--- config.mk ---
export PLATFORM = ihp-sg13g2
export DESIGN_NAME = lifo_stack_core
export DESIGN_NICKNAME = d
export VERILOG_FILES = /design/src/rtl/stack_pkg.sv /design/src/rtl/stack_ptr_ctrl.sv /design/src/rtl/lifo_stack_core.sv
export SDC_FILE = /design/constraint.sdc
export NUM_CORES = 1
export LEC_CHECK = 0
export BUFFER_PORTS_ARGS = -buffer_cell sg13g2_buf_2
export CORE_AREA = 22 22 186 189
export DETAILED_ROUTE_END_ITERATION = 8
export DIE_AREA = 0 0 208 211
export PLACE_DENSITY_LB_ADDON = 0.25
export REMOVE_ABC_BUFFERS = 1
export SETUP_SLACK_MARGIN = 0.15
export SYNTH_ARGS = -nofsm -noshare
export SYNTH_HDL_FRONTEND = slang
export SYNTH_SLANG_ARGS = --single-unit
--- constraint.sdc ---
create_clock -name clk -period 2.01 [get_ports clk]
set_input_delay 0.402 -clock clk [delete_from_list [all_inputs] [get_ports clk]]
set_output_delay 0.402 -clock clk [all_outputs]
set_load 0.02 [all_outputs]
--- src/rtl/stack_pkg.sv ---
// Shared stack/queue definitions: pointer-width helper,
// request decode and top-of-stack source select.
package stack_pkg;

    // Ceiling log2; clog2(17) = 5, clog2(16) = 4, clog2(2) = 1.
    function automatic int clog2(input int value);
        int r;
        int v;
        r = 0;
        v = value - 1;
        while (v > 0) begin
            r++;
            v = v >> 1;
        end
        return r;
    endfunction

    typedef enum logic [2:0] {
        OP_NONE,
        OP_CLEAR,
        OP_DROP,
        OP_PUSH,
        OP_POP,
        OP_REPLACE
    } stack_op_e;

    typedef enum logic [1:0] {
        TOP_HOLD,
        TOP_ZERO,
        TOP_PUSH,
        TOP_MEM
    } top_sel_e;

endpackage

--- src/rtl/stack_ptr_ctrl.sv ---
// Stack pointer control: request priority decode, next
// count, full/empty, sticky errors, write/read addressing.
module stack_ptr_ctrl
    import stack_pkg::*;
#(
    parameter int STACK_DEPTH = 16,
    parameter int PTR_W       = 5,
    parameter int AW          = 4
) (
    input  logic             clk,
    input  logic             rst_edge,
    input  logic             clear,
    input  logic             push,
    input  logic             pop,
    input  logic [PTR_W-1:0] drop_n,
    input  logic             err_clr,
    output logic [PTR_W-1:0] count,
    output logic             full,
    output logic             empty,
    output logic             ovf,
    output logic             unf,
    output logic             wr_en,
    output logic [AW-1:0]    wr_addr,
    output logic [AW-1:0]    rd_addr,
    output top_sel_e         top_sel
);

    localparam logic [PTR_W-1:0] DEPTH_P = PTR_W'(STACK_DEPTH);
    localparam logic [PTR_W-1:0] ONE_P   = PTR_W'(1);
    localparam logic [PTR_W-1:0] TWO_P   = PTR_W'(2);

    logic [PTR_W-1:0] count_q, count_d;
    logic             ovf_q, ovf_d;
    logic             unf_q, unf_d;
    logic [PTR_W:0]   drop_diff;
    logic             new_ovf, new_unf;
    stack_op_e        op;

    assign full  = (count_q == DEPTH_P);
    assign empty = (count_q == '0);
    assign count = count_q;
    assign ovf   = ovf_q;
    assign unf   = unf_q;

    // Extra MSB acts as the borrow for a drop past the bottom.
    assign drop_diff = {1'b0, count_q} - {1'b0, drop_n};

    // Priority decode: clear > drop > push/pop.
    always_comb begin
        op = OP_NONE;
        if (clear) begin
            op = OP_CLEAR;
        end else if (drop_n != '0) begin
            op = OP_DROP;
        end else if (push && pop) begin
            op = OP_REPLACE;
        end else if (push) begin
            op = OP_PUSH;
        end else if (pop) begin
            op = OP_POP;
        end
    end

    // Next count, write/read addresses and error events.
    always_comb begin
        count_d = count_q;
        wr_en   = 1'b0;
        wr_addr = AW'(count_q);
        rd_addr = '0;
        top_sel = TOP_HOLD;
        new_ovf = 1'b0;
        new_unf = 1'b0;
        unique case (op)
            OP_CLEAR: begin
                count_d = '0;
                top_sel = TOP_ZERO;
            end
            OP_DROP: begin
                if (drop_diff[PTR_W]) begin
                    count_d = '0;
                    top_sel = TOP_ZERO;
                    new_unf = 1'b1;
                end else begin
                    count_d = drop_diff[PTR_W-1:0];
                    rd_addr = AW'(drop_diff[PTR_W-1:0] - ONE_P);
                    top_sel = (drop_diff[PTR_W-1:0] == '0)
                            ? TOP_ZERO : TOP_MEM;
                end
            end
            OP_PUSH: begin
                if (full) begin
                    new_ovf = 1'b1;
                end else begin
                    wr_en   = 1'b1;
                    count_d = count_q + ONE_P;
                    top_sel = TOP_PUSH;
                end
            end
            OP_POP: begin
                if (empty) begin
                    new_unf = 1'b1;
                end else begin
                    count_d = count_q - ONE_P;
                    rd_addr = AW'(count_q - TWO_P);
                    top_sel = (count_q == ONE_P)
                            ? TOP_ZERO : TOP_MEM;
                end
            end
            OP_REPLACE: begin
                wr_en   = 1'b1;
                top_sel = TOP_PUSH;
                if (empty) begin
                    count_d = ONE_P;
                    wr_addr = '0;
                    new_unf = 1'b1;
                end else begin
                    wr_addr = AW'(count_q - ONE_P);
                end
            end
            default: begin
                count_d = count_q;
            end
        endcase
    end

    // Sticky flags: a new error beats err_clr in the same cycle.
    always_comb begin
        ovf_d = new_ovf | (ovf_q & ~err_clr);
        unf_d = new_unf | (unf_q & ~err_clr);
    end

    // Pointer and flag registers.
    always_ff @(posedge clk or posedge rst_edge) begin
        if (rst_edge) begin
            count_q <= '0;
            ovf_q   <= 1'b0;
            unf_q   <= 1'b0;
        end else begin
            count_q <= count_d;
            ovf_q   <= ovf_d;
            unf_q   <= unf_d;
        end
    end

endmodule

--- src/rtl/lifo_stack_core.sv ---
// LIFO stack: register-array storage plus registered
// top-of-stack; pointer logic lives in stack_ptr_ctrl.
module lifo_stack_core
    import stack_pkg::*;
#(
    parameter int  DATA_WIDTH  = 8,
    parameter int  STACK_DEPTH = 16,
    localparam int PTR_W       = clog2(STACK_DEPTH + 1)
) (
    input  logic                  clk,
    input  logic                  rst_edge,
    input  logic                  clear,
    input  logic                  push,
    input  logic [DATA_WIDTH-1:0] push_data,
    input  logic                  pop,
    input  logic [PTR_W-1:0]      drop_n,
    input  logic                  err_clr,
    output logic [DATA_WIDTH-1:0] top_data,
    output logic [PTR_W-1:0]      count,
    output logic                  full,
    output logic                  empty,
    output logic                  ovf,
    output logic                  unf
);

    localparam int AW = clog2(STACK_DEPTH);

    logic [DATA_WIDTH-1:0] mem_q [STACK_DEPTH];
    logic [DATA_WIDTH-1:0] top_data_q, top_data_d;
    logic                  wr_en;
    logic [AW-1:0]         wr_addr;
    logic [AW-1:0]         rd_addr;
    top_sel_e              top_sel;

    stack_ptr_ctrl #(
        .STACK_DEPTH (STACK_DEPTH),
        .PTR_W       (PTR_W),
        .AW          (AW)
    ) u_ctrl (
        .clk      (clk),
        .rst_edge (rst_edge),
        .clear    (clear),
        .push     (push),
        .pop      (pop),
        .drop_n   (drop_n),
        .err_clr  (err_clr),
        .count    (count),
        .full     (full),
        .empty    (empty),
        .ovf      (ovf),
        .unf      (unf),
        .wr_en    (wr_en),
        .wr_addr  (wr_addr),
        .rd_addr  (rd_addr),
        .top_sel  (top_sel)
    );

    // Storage array; contents survive reset and clear.
    always_ff @(posedge clk) begin
        if (wr_en) begin
            mem_q[wr_addr] <= push_data;
        end
    end

    // Next top: read paths never hit the entry written this
    // cycle, since writes always take the push_data path.
    always_comb begin
        top_data_d = top_data_q;
        unique case (top_sel)
            TOP_ZERO: top_data_d = '0;
            TOP_PUSH: top_data_d = push_data;
            TOP_MEM:  top_data_d = mem_q[rd_addr];
            default:  top_data_d = top_data_q;
        endcase
    end

    // Registered top-of-stack.
    always_ff @(posedge clk or posedge rst_edge) begin
        if (rst_edge) begin
            top_data_q <= '0;
        end else begin
            top_data_q <= top_data_d;
        end
    end

    assign top_data = top_data_q;

endmodule

==> key figures, run 1 <==
Outcome
  – Status: complete, but fails checks
  – Failing checks: fanout limit

Drt
  – DR WL Metal4: roughly 1400 µm
  – Metal2 wire length: ~16000 µm
  – Vias: around 6700
  – 1st-pass router iterations: 5
  – Via-to-Cell Ratio: just over 6
  – Final WL: roughly 32000 µm
  – Routed wl Metal3: 14300 µm
  – Antenna Nets Post-Route: 0
  – Drt wl/cell: ~28 µm
  – Iter 0 DRT Violations: about 310
  – Drt drc: 0

Worst setup path
  – Slowest stage delay, CP: around 0.22 ns
  – Critical path type: reg -> reg
  – Slowest cell on the critical path: dfrbpq_1
  – Worst EP arrival: 2.16 ns
  – CP required: between 2 and 2.5 ns
  – Startpoint types: register
  – Critical path capture point type: register
  – Crit-path cells: buf_2 -> buf_1 -> nor2_1 -> xnor2_1 -> and2_1 -> and2_1 -> a21o_1 -> buf_1 -> nand4_1 -> and4_1 -> a21oi_2 -> a21oi_1
  – Critical Path Fanout Max: 7

GRT
  – First-pass GRT wire length: around 48000 µm
  – Vias in the first global route: between 6000 and 7000
  – GRT Util Overall: about 9.6%
  – Aggregate global routing overflow: 0
  – Initial antenna violation count: 0
  – Largest net degree at the start of global routing: 17

Synthesis
  – Post-synthesis cell type count: 40
  – Gate Count Post-Synth: between 700 and 800
  – Post-Syn Area: around 15000 µm²
  – Top cells by area, synth: dfrbpq_1 (47%), mux2_1 (19%), o21ai_1 (3.3%), buf_8 (2.5%), nand3_1 (2.5%)
  – Synth area leader: dfrbpq_1
  – Yosys reg bits: between 100 and 150
  – Top_reg_cell synth: dfrbpq_1
  – Post-synth top cells: mux2_1 (155), dfrbpq_1 (143), o21ai_1 (54), nor2_1 (44), nand2_1 (43)
  – Seq/Total Area, Yosys: about 47%
  – Share of the synthesized area in the top cell type: a little under half
  – Yosys warning count: 1
  – Syn avg cell area: about 19 µm²
  – Most frequent cell after synthesis: mux2_1

Cells and area
  – Fillers: 1271
  – Number of cells in the finished layout apart from fillers: 1117
  – Final-stage net count: ~1100
  – N_diodes: 0
  – Proportion of layout cells with a drive suffix above 1: 17.5%
  – Layout area overhead: 26.0%

Clock network
  – CTS buffer count: slightly below 50
  – Clk root buf: buf_8
  – CTS tree: done
  – H-Tree Depth: 5
  – Reg clk slew, reported paths: around 0.030 ns
  – CTS max path bufs: 3
  – Clock Latency Late Sink: between 0.3 and 0.4 ns
  – CTS sink cnt: 143

Floorplan
  – Io pins: 36
  – Well Taps: 0
  – Row cnt: 44
  – Initial cell density of the core: between 50% and 60%
  – Total core area: about 27000 µm²
  – Die Y: 211 µm
  – Die area: between 40000 and 50000 µm²
  – DIE WIDTH: 208 µm

Timing
  – Final setup viols: 0
  – Final Max Slew Viols: 0
  – Slew @ Worst Pin: roughly 0.30 ns
  – Final worst path period share: 95.2%
  – Hold Violations, Final: 0
  – Max-fanout violation count: 1
  – RSZ-0062 raised after global routing: yes
  – Final WS setup: 0.0968 ns
  – Fmax achieved: 0.523 GHz
  – Clk_skew: around 0.013 ns
  – Relative slew slack: 88.0%
  – Final min period: approximately 1.9 ns

Power and ir drop
  – Leakage power: 0.667 µW
  – P_int: 6580 µW
  – Cell area power density: 430 nW/µm²
  – Flop pwr share: 49.2%
  – Net switching power: ~1500 µW
  – Clock network power share: between 40% and 50%
  – Sw Ratio: a little under a fifth
  – Maximum vdd drop: roughly 0.031 V
  – Comb pwr share: between 8 and 9%

Place
  – Post-DP HPWL: approximately 23000 µm
  – GP Congestion: roughly 0.48
  – Pre-CTS setup slack: -0.175 ns
  – Inst Count DP: 1035
  – IO buf count: 35

Worst hold path
  – Hold WC Path Type: in -> reg

Run
  – Max_cap viols: 0
[path summary, 6_finish.rpt]
kind | startpoint | endpoint | slack (ns) | cells after the start
max reg2reg | u_ctrl.count[1]$_DFFE_PP0P_ | top_data[1]$_DFFE_PP0P_ | 0.1 | 12
min in group asynchronous | rst_edge | u_ctrl.ovf$_DFF_PP0_ | 0.49 | 2
max in group asynchronous | rst_edge | top_data[3]$_DFFE_PP0P_ | 1.17 | 3
min | err_clr | u_ctrl.ovf$_DFF_PP0_ | 0.23 | 4
max | u_ctrl.count[1]$_DFFE_PP0P_ | top_data[1]$_DFFE_PP0P_ | 0.1 | 12
min reg2reg | u_ctrl.ovf$_DFF_PP0_ | u_ctrl.ovf$_DFF_PP0_ | 0.29 | 2
[power by group through the flow]
stage	clock (µW)	sequential, µW	combinational (µW)
after floorplan	0	4010	305
after global placement	0	3990	607
after detailed placement	0	3990	611
after CTS	3450	3960	627
after global routing	3600	3960	715
final	3430	3960	650
[sequential cells by signal (all words and copies together), names as in the netlist]
register / count
mem_q: 128
top_data: 8
u_ctrl.count: 5
u_ctrl.ovf: 1
u_ctrl.unf: 1
[area by class of cell]
class,count,area (µm²),share of cell area (%)
clock buffers,49,1500,8.04
clock inverters,15,81.6,0.436
inverters,18,102,0.543
multi-input cells,541,6710,35.9
flip-flops and latches,143,7010,37.5
tie cells,128,929,4.97
repair buffers,223,2380,12.7
[logic make-up after synthesis]
group / share of synthesized area, %
mux: 18.9
other cells: 0.0489
xor+xnor: 1.27
simple gates: 15.9
buf+inv: 8.36
flops: 47.2
compound gates: 8.35
[per-layer routing]
| layer | GRT usage [%] | part of all wire (%) |
|---|---|---|
| Metal2 | 23.0 | 50 |
| Metal3 | 16.0 | 45 |
| Metal4 | 0.250 | 4.5 |
| Metal5 | 0 | 0.013 |
[cell usage in the layout, fill, tap and decap left out, types with 5 or more instances in the layout]
cell / n
or4_1: 6
xnor2_1: 9
buf_16: 18
nand3_1: 41
and3_1: 6
a21o_1: 6
buf_2: 60
nand4_1: 16
tiehi: 128
nor3_1: 8
nand2_2: 6
buf_8: 62
and4_1: 7
a21oi_2: 6
nor2b_1: 5
nor2_2: 5
inv_1: 31
buf_1: 118
and2_1: 24
a21oi_1: 22
nand2_1: 42
nor4_2: 7
buf_4: 14
mux2_1: 155
nor2_1: 40
o21ai_1: 54
dfrbpq_1: 142
nor2b_2: 5
a221oi_1: 8
a22oi_1: 27
nand2b_1: 10
[critical path: cells and delay by family, from the launching register on]
kind,cells,cell delay (ns)
AOI/OAI and AO/OA,3,0.27
buffers and inverters,3,0.41
and+or+nand+nor,5,0.76
DFF,1,0.22
xor gates and xnor gates,1,0.12
[timing repair]
item,CTS,global route
endpoints found under the hold margin,0,0
gates resized for setup,8,35
setup buffers,4,14
hold buffers,0,0
setup endpoints to repair,9,28
cloned,0,0
pin swaps,4,30
[metrics by stage]
stage / setup TNS, ns / util, % / cell area [µm²] / power [µW] / hold WS [ns]
2_1_floorplan: -18.11 / - / 14600 / 4310 / 0.297
3_3_place_gp: -4.71 / 61.7 / 16800 / 4600 / 0.280
3_5_place_dp: -7.64 / 61.7 / 16800 / 4600 / 0.292
4_1_cts: 0 / 67.7 / 18400 / 8030 / 0.227
5_1_grt: 0 / 68.7 / 18700 / 8270 / 0.198
6_report: 0 / 68.7 / 18700 / 8040 / 0.234
(Power assumes the default switching activity.)
==> run 2: changes to the inputs <==
--- a/config.mk
+++ b/config.mk
@@ -6,9 +6,9 @@
 export NUM_CORES = 1
 export LEC_CHECK = 0
 export BUFFER_PORTS_ARGS = -buffer_cell sg13g2_buf_2
-export CORE_AREA = 22 22 186 189
+export CORE_AREA = 22 22 181 184
 export DETAILED_ROUTE_END_ITERATION = 8
-export DIE_AREA = 0 0 208 211
+export DIE_AREA = 0 0 203 206
 export PLACE_DENSITY_LB_ADDON = 0.25
 export REMOVE_ABC_BUFFERS = 1
 export SETUP_SLACK_MARGIN = 0.15
==> constraint.sdc (replaced) <==
create_clock -name clk -period 2.4 [get_ports clk]
set_input_delay 0.48 -clock clk [delete_from_list [all_inputs] [get_ports clk]]
set_output_delay 0.48 -clock clk [all_outputs]
set_load 0.02 [all_outputs]
==> run 2 against run 1 <==
Critical path depth fell by 1; global-route usage up 0.12 points; the flow still finishes with violations (fanout limit); total power is 17% lower; setup slack gained 0.15 ns; sequential power down 16%; fmax down 11%; sequential share of layout area increased by 2.8 points; worst hold slack improved by 0.061 ns; critical path type unchanged; clock skew fell by 0.0076 ns; clock-buffer cell count is the same.
==> key figures, run 2 (synthesis gave the netlist of run 1 again) <==
Clock network
  – CTS tree: done
  – CTS buffer count: 49
  – Clock Latency Late Sink: 0.37 ns
  – CTS sink cnt: around 140
  – H-Tree Depth: 5
  – Reg clk slew, reported paths: 0.02 ns
  – CTS max path bufs: 3
  – Clk root buf: buf_8

Worst setup path
  – CP required: approximately 2.6 ns
  – Worst EP arrival: between 2 and 2.5 ns
  – Critical path type: reg -> reg
  – Critical path capture point type: register
  – R2r setup slk: 0.25 ns
  – Critical Path Fanout Max: 7
  – Startpoint types: register

GRT
  – First-pass GRT wire length: 46800 µm
  – GRT Util Overall: 9.76%
  – Largest net degree at the start of global routing: 17
  – Vias in the first global route: around 6600
  – Aggregate global routing overflow: 0
  – Initial antenna violation count: 0

Timing
  – Final worst path period share: between 80% and 90%
  – Hold Violations, Final: 0
  – Fmax achieved: 0.464 GHz
  – Final Max Slew Viols: 0
  – Relative slew slack: between 80% and 90%
  – Max-fanout violation count: 1
  – Final min period: between 2 and 2.5 ns
  – Clk_skew: around 0.0057 ns
  – Slew @ Worst Pin: between 0.3 and 0.4 ns
  – RSZ-0062 raised after global routing: no
  – Final setup viols: 0

Place
  – Inst Count DP: approximately 960
  – Post-DP HPWL: 22600 µm
  – IO buf count: 35
  – GP Congestion: around 0.54

Cells and area
  – Final-stage net count: a little over 1000
  – Proportion of layout cells with a drive suffix above 1: between 10 and 15%
  – Number of cells in the finished layout apart from fillers: approximately 1000
  – N_diodes: 0
  – Layout area overhead: 17.1%
  – Fillers: between 1000 and 1500
  – Register area: approximately 7000 µm²
  – Commonest cells after routing, fill and taps aside: mux2_1 (155), dfrbpq_1 (143), tiehi (128)
  – Area of the multi-input gates: approximately 6600 µm²
  – Largest reg by FF count: mem_q
  – Commonest non-fill, non-tap cell in the layout: mux2_1
  – Number of flip-flops in the largest register: about 130

Floorplan
  – Row cnt: 42
  – Die Y: between 200 and 250 µm
  – DIE WIDTH: between 200 and 250 µm
  – Die area: between 40000 and 50000 µm²
  – Total core area: about 25000 µm²
  – Well Taps: 0
  – Initial cell density of the core: between 50% and 60%
  – Io pins: 36

Drt
  – Iter 0 DRT Violations: around 470
  – Antenna Nets Post-Route: 0
  – 1st-pass router iterations: 5
  – Drt drc: 0
  – DR WL Metal4: 1960 µm
  – Final WL: 30500 µm
  – Via-to-Cell Ratio: approximately 6.5
  – Vias: about 6700
  – Top routing layer used: Metal5
  – Metal2 wire length: 15100 µm
  – Drt wl/cell: slightly below 30 µm
  – Routed wl Metal3: 13300 µm

Power and ir drop
  – Total power: about 6600 µW
  – Maximum vdd drop: ~0.0090 V
  – Leakage power: roughly 0.61 µW
  – Cell area power density: between 300 and 400 nW/µm²

Run
  – Max_cap viols: 0

Worst hold path
  – Hold WC Path Type: reg -> reg

Outcome
  – Status: complete, but fails checks
  – Failing checks: fanout limit
-- run 2: changes by cell type in the layout (fill, tap and decap cells not counted), sizes merged --
cell  before  now
buf      272  185
-- run 2: per-stage QoR --
stage          area (µm²)  TNS [ns]  util (%)  hold WS (ns)  setup WS, ns
3_3_place_gp        15700    -0.179      62.3         0.278       -0.0617
6_report            17400         0      69.0         0.295         0.246
5_1_grt             17400         0      69.0         0.318         0.149
4_1_cts             17300         0      68.6         0.297         0.204
2_1_floorplan       14600     -6.94         -         0.297        -0.883
3_5_place_dp        15700    -0.394      62.3         0.289       -0.0938
-- run 2: layer usage --
layer | vias up | track usage (%)
Metal5 | - | 0
Metal3 | 360 | 15.4
Metal2 | 3035 | 24.5
Metal4 | 14 | 0.214
Metal1 | 3241 | -
-- run 2: repair_timing --
item / 4_1_cts / 5_1_grt
resized for setup: 0 / 7
hold buffers: 0 / 0
endpoints found under the setup margin: 0 / 8
setup buffers: 0 / 9
-- run 2: path summary, 6_finish.rpt --
path / cells past startpoint / to / start
worst max-delay path: 11 / top_data[1]$_DFFE_PP0P_ / u_ctrl.count[0]$_DFFE_PP0P_
worst min-delay path: 2 / u_ctrl.ovf$_DFF_PP0_ / u_ctrl.ovf$_DFF_PP0_
worst max register to register: 11 / top_data[1]$_DFFE_PP0P_ / u_ctrl.count[0]$_DFFE_PP0P_
worst min register to register: 2 / u_ctrl.ovf$_DFF_PP0_ / u_ctrl.ovf$_DFF_PP0_
max in group asynchronous: 3 / u_ctrl.count[0]$_DFFE_PP0P_ / rst_edge
min in group asynchronous: 2 / top_data[4]$_DFFE_PP0P_ / rst_edge
-- run 2: critical path, cell delays in order, from the launching register on --
cell	delay, ns
dfrbpq_1	0.25
nand2b_1	0.17
a221oi_1	0.29
o21ai_1	0.19
nand4_1	0.10
buf_2	0.15
buf_1	0.17
buf_1	0.18
a22oi_1	0.09
a22oi_1	0.16
a21oi_1	0.17
a21oi_1	0.11
-- run 2: power by group --
part	total, µW	internal, µW	switching, µW
Combinational	461	165	295
Clock	2870	1990	876
Sequential	3320	3290	26.7
-- run 2: layout make-up --
cell class	instances	area share [%]
sequential	143	40.3
multi-input combinational	541	38.0
clock buffer	49	8.65
timing repair buffer	136	6.63
tie	128	5.34
inverter	18	0.584
clock inverter	15	0.469
==> run 3: changes to the inputs <==
--- a/config.mk
+++ b/config.mk
@@ -6,9 +6,10 @@
 export NUM_CORES = 1
 export LEC_CHECK = 0
 export BUFFER_PORTS_ARGS = -buffer_cell sg13g2_buf_2
-export CORE_AREA = 22 22 181 184
+export CORE_AREA = 22 22 278 281
 export DETAILED_ROUTE_END_ITERATION = 8
-export DIE_AREA = 0 0 203 206
+export DIE_AREA = 0 0 300 303
+export MAX_ROUTING_LAYER = Metal4
 export PLACE_DENSITY_LB_ADDON = 0.25
 export REMOVE_ABC_BUFFERS = 1
 export SETUP_SLACK_MARGIN = 0.15
==> run 3 against run 2 <==
The flow still finishes with violations (fanout limit); global-route usage is 2.8 points lower; non-clock buffer count is 22 higher; setup slack better by 0.051 ns; fmax is 2.4% higher; sequential share of layout area is 0.87 points lower; clock power hardly changed; routed wire length is 13% higher; critical path depth is 1 higher; total power is 0.72% higher; via count is 5.7% lower; largest power group unchanged; register-to-register slack better by 0.05 ns.
==> key figures, run 3 (synthesis gave the netlist of run 1 again) <==
Timing
  – Hold Violations, Final: 0
  – Max-fanout violation count: 1
  – Clk_skew: approximately 0.01 ns
  – Final setup viols: 0
  – Final worst path period share: around 88%
  – Minimum hold slack: 0.285 ns
  – TNS Setup: 0 ns
  – Final Max Slew Viols: 0
  – Slew @ Worst Pin: 0.331 ns
  – Fmax achieved: 0.476 GHz
  – Final min period: ~2.1 ns
  – RSZ-0062 raised after global routing: no
  – Relative slew slack: between 80% and 90%

GRT
  – First-pass GRT wire length: ~51000 µm
  – Aggregate global routing overflow: 0
  – Largest net degree at the start of global routing: 17
  – GRT Util Overall: a little under 7%
  – Vias in the first global route: around 6900
  – Initial antenna violation count: 0

Cells and area
  – Layout area overhead: 19.7%
  – Commonest non-fill, non-tap cell in the layout: mux2_1
  – N_diodes: 0
  – Number of flip-flops in the largest register: about 130
  – Largest reg by FF count: mem_q
  – Final Instance Area: ~18000 µm²
  – Proportion of layout cells with a drive suffix above 1: between 10% and 20%
  – Number of cells in the finished layout apart from fillers: 1052
  – Fillers: between 4000 and 5000
  – Final-stage net count: around 1100
  – Commonest cells after routing, fill and taps aside: mux2_1 (155), dfrbpq_1 (143), tiehi (128)

Clock network
  – CTS buffer count: 49
  – Reg clk slew, reported paths: roughly 0.03 ns
  – CTS Hold Bufs: 0
  – CTS max path bufs: 3
  – Clock Latency Late Sink: between 0.3 and 0.4 ns
  – CTS tree: done
  – CTS sink cnt: roughly 140
  – H-Tree Depth: 5
  – Clk root buf: buf_8

Drt
  – 1st-pass router iterations: 4
  – Iter 0 DRT Violations: ~290
  – Drt drc: 0
  – Vias: roughly 6300
  – Final WL: 34500 µm
  – Via-to-Cell Ratio: around 6.0
  – Antenna Nets Post-Route: 0
  – Drt wl/cell: 32.8 µm

Power and ir drop
  – Total power: between 6000 and 7000 µW
  – Clock network power share: 43.3%
  – Comb pwr share: under 10%
  – Cell area power density: roughly 380 nW/µm²
  – Net switching power: 1240 µW
  – Flop pwr share: roughly half
  – Maximum vdd drop: between 0.008 and 0.009 V
  – Leakage power: 3.08 µW
  – Sw Ratio: roughly 18%
  – P_int: 5460 µW

Worst setup path
  – Critical path capture point type: register
  – Critical Path Fanout Max: 8
  – CP required: 2.65 ns
  – Worst EP arrival: 2.36 ns
  – Critical path type: reg -> reg
  – Startpoint types: register
  – R2R depth: 12

Floorplan
  – Initial cell density of the core: between 20 and 25%
  – Die Y: ~300 µm
  – DIE WIDTH: roughly 300 µm
  – Io pins: 36
  – Well Taps: 0
  – Row cnt: 68
  – Total core area: ~66000 µm²
  – Die area: about 91000 µm²

Place
  – IO buf count: 35
  – Post-DP HPWL: roughly 26000 µm
  – DP Area: 16100 µm²
  – GP Congestion: 0.599
  – Inst Count DP: about 990

Worst hold path
  – WHS Path Cells: 2
  – Hold WC Path Type: reg -> reg

Outcome
  – Failing checks: fanout limit
  – Status: complete, but fails checks

Run
  – Max_cap viols: 0
run 3: routing by layer:
layer | wire length [µm] | vias up | track usage, %
Metal3 | 17200 | 86 | 9.29
Metal2 | 16400 | 2904 | 10.9
Metal5 | 0 | - | -
Metal1 | - | 3282 | -
Metal4 | 864 | 0 | 0.0561
run 3: repair_timing:
action                     CTS  global route
setup endpoints to repair    0            12
setup buffers                0             1
resized for setup            0             4
run 3: layout make-up:
cell class                 instances  area [µm²]  area share (%)
sequential                       143        7010            39.4
multi-input combinational        541        6630            37.3
timing repair buffer             158        1520            8.57
clock buffer                      49        1500            8.46
tie                              128         929            5.23
inverter                          18         102           0.572
clock inverter                    15        81.6           0.459
run 3: per-stage QoR:
step | utilization, % | setup slack [ns]
2_1_floorplan | - | -0.883
3_3_place_gp | 24.6 | -0.0417
3_5_place_dp | 24.6 | -0.0390
4_1_cts | 27.0 | 0.242
5_1_grt | 27.0 | 0.156
6_report | 27.0 | 0.297
run 3: power by group through the flow:
| stage | combinational, µW | clock, µW | sequential (µW) |
|---|---|---|---|
| after floorplan | 255 | 0 | 3360 |
| after global placement | 476 | 0 | 3340 |
| after detailed placement | 475 | 0 | 3340 |
| after CTS | 479 | 2930 | 3310 |
| after global routing | 537 | 3060 | 3320 |
| final | 478 | 2900 | 3320 |
run 3: final timing paths:
check | to | slack (ns) | from
max in group asynchronous | top_data[2]$_DFFE_PP0P_ | 1.54 | rst_edge
hold / removal | u_ctrl.ovf$_DFF_PP0_ | 0.28 | u_ctrl.ovf$_DFF_PP0_
hold reg to reg | u_ctrl.ovf$_DFF_PP0_ | 0.28 | u_ctrl.ovf$_DFF_PP0_
setup / recovery | top_data[0]$_DFFE_PP0P_ | 0.30 | u_ctrl.count[1]$_DFFE_PP0P_
setup reg to reg | top_data[0]$_DFFE_PP0P_ | 0.30 | u_ctrl.count[1]$_DFFE_PP0P_
min in group asynchronous | u_ctrl.count[4]$_DFFE_PP0P_ | 0.54 | rst_edge
run 3: worst max-delay path, cell delays in order (launching register included):
cell and delay (ns):
dfrbpq_1 0.24, nand2b_1 0.15, a221oi_1 0.29, buf_1 0.15
nor3_1 0.07, xor2_1 0.13, a221oi_1 0.24, buf_8 0.14
buf_2 0.14, nand3_1 0.09, o21ai_1 0.10, nor4_2 0.10
or3_1 0.15
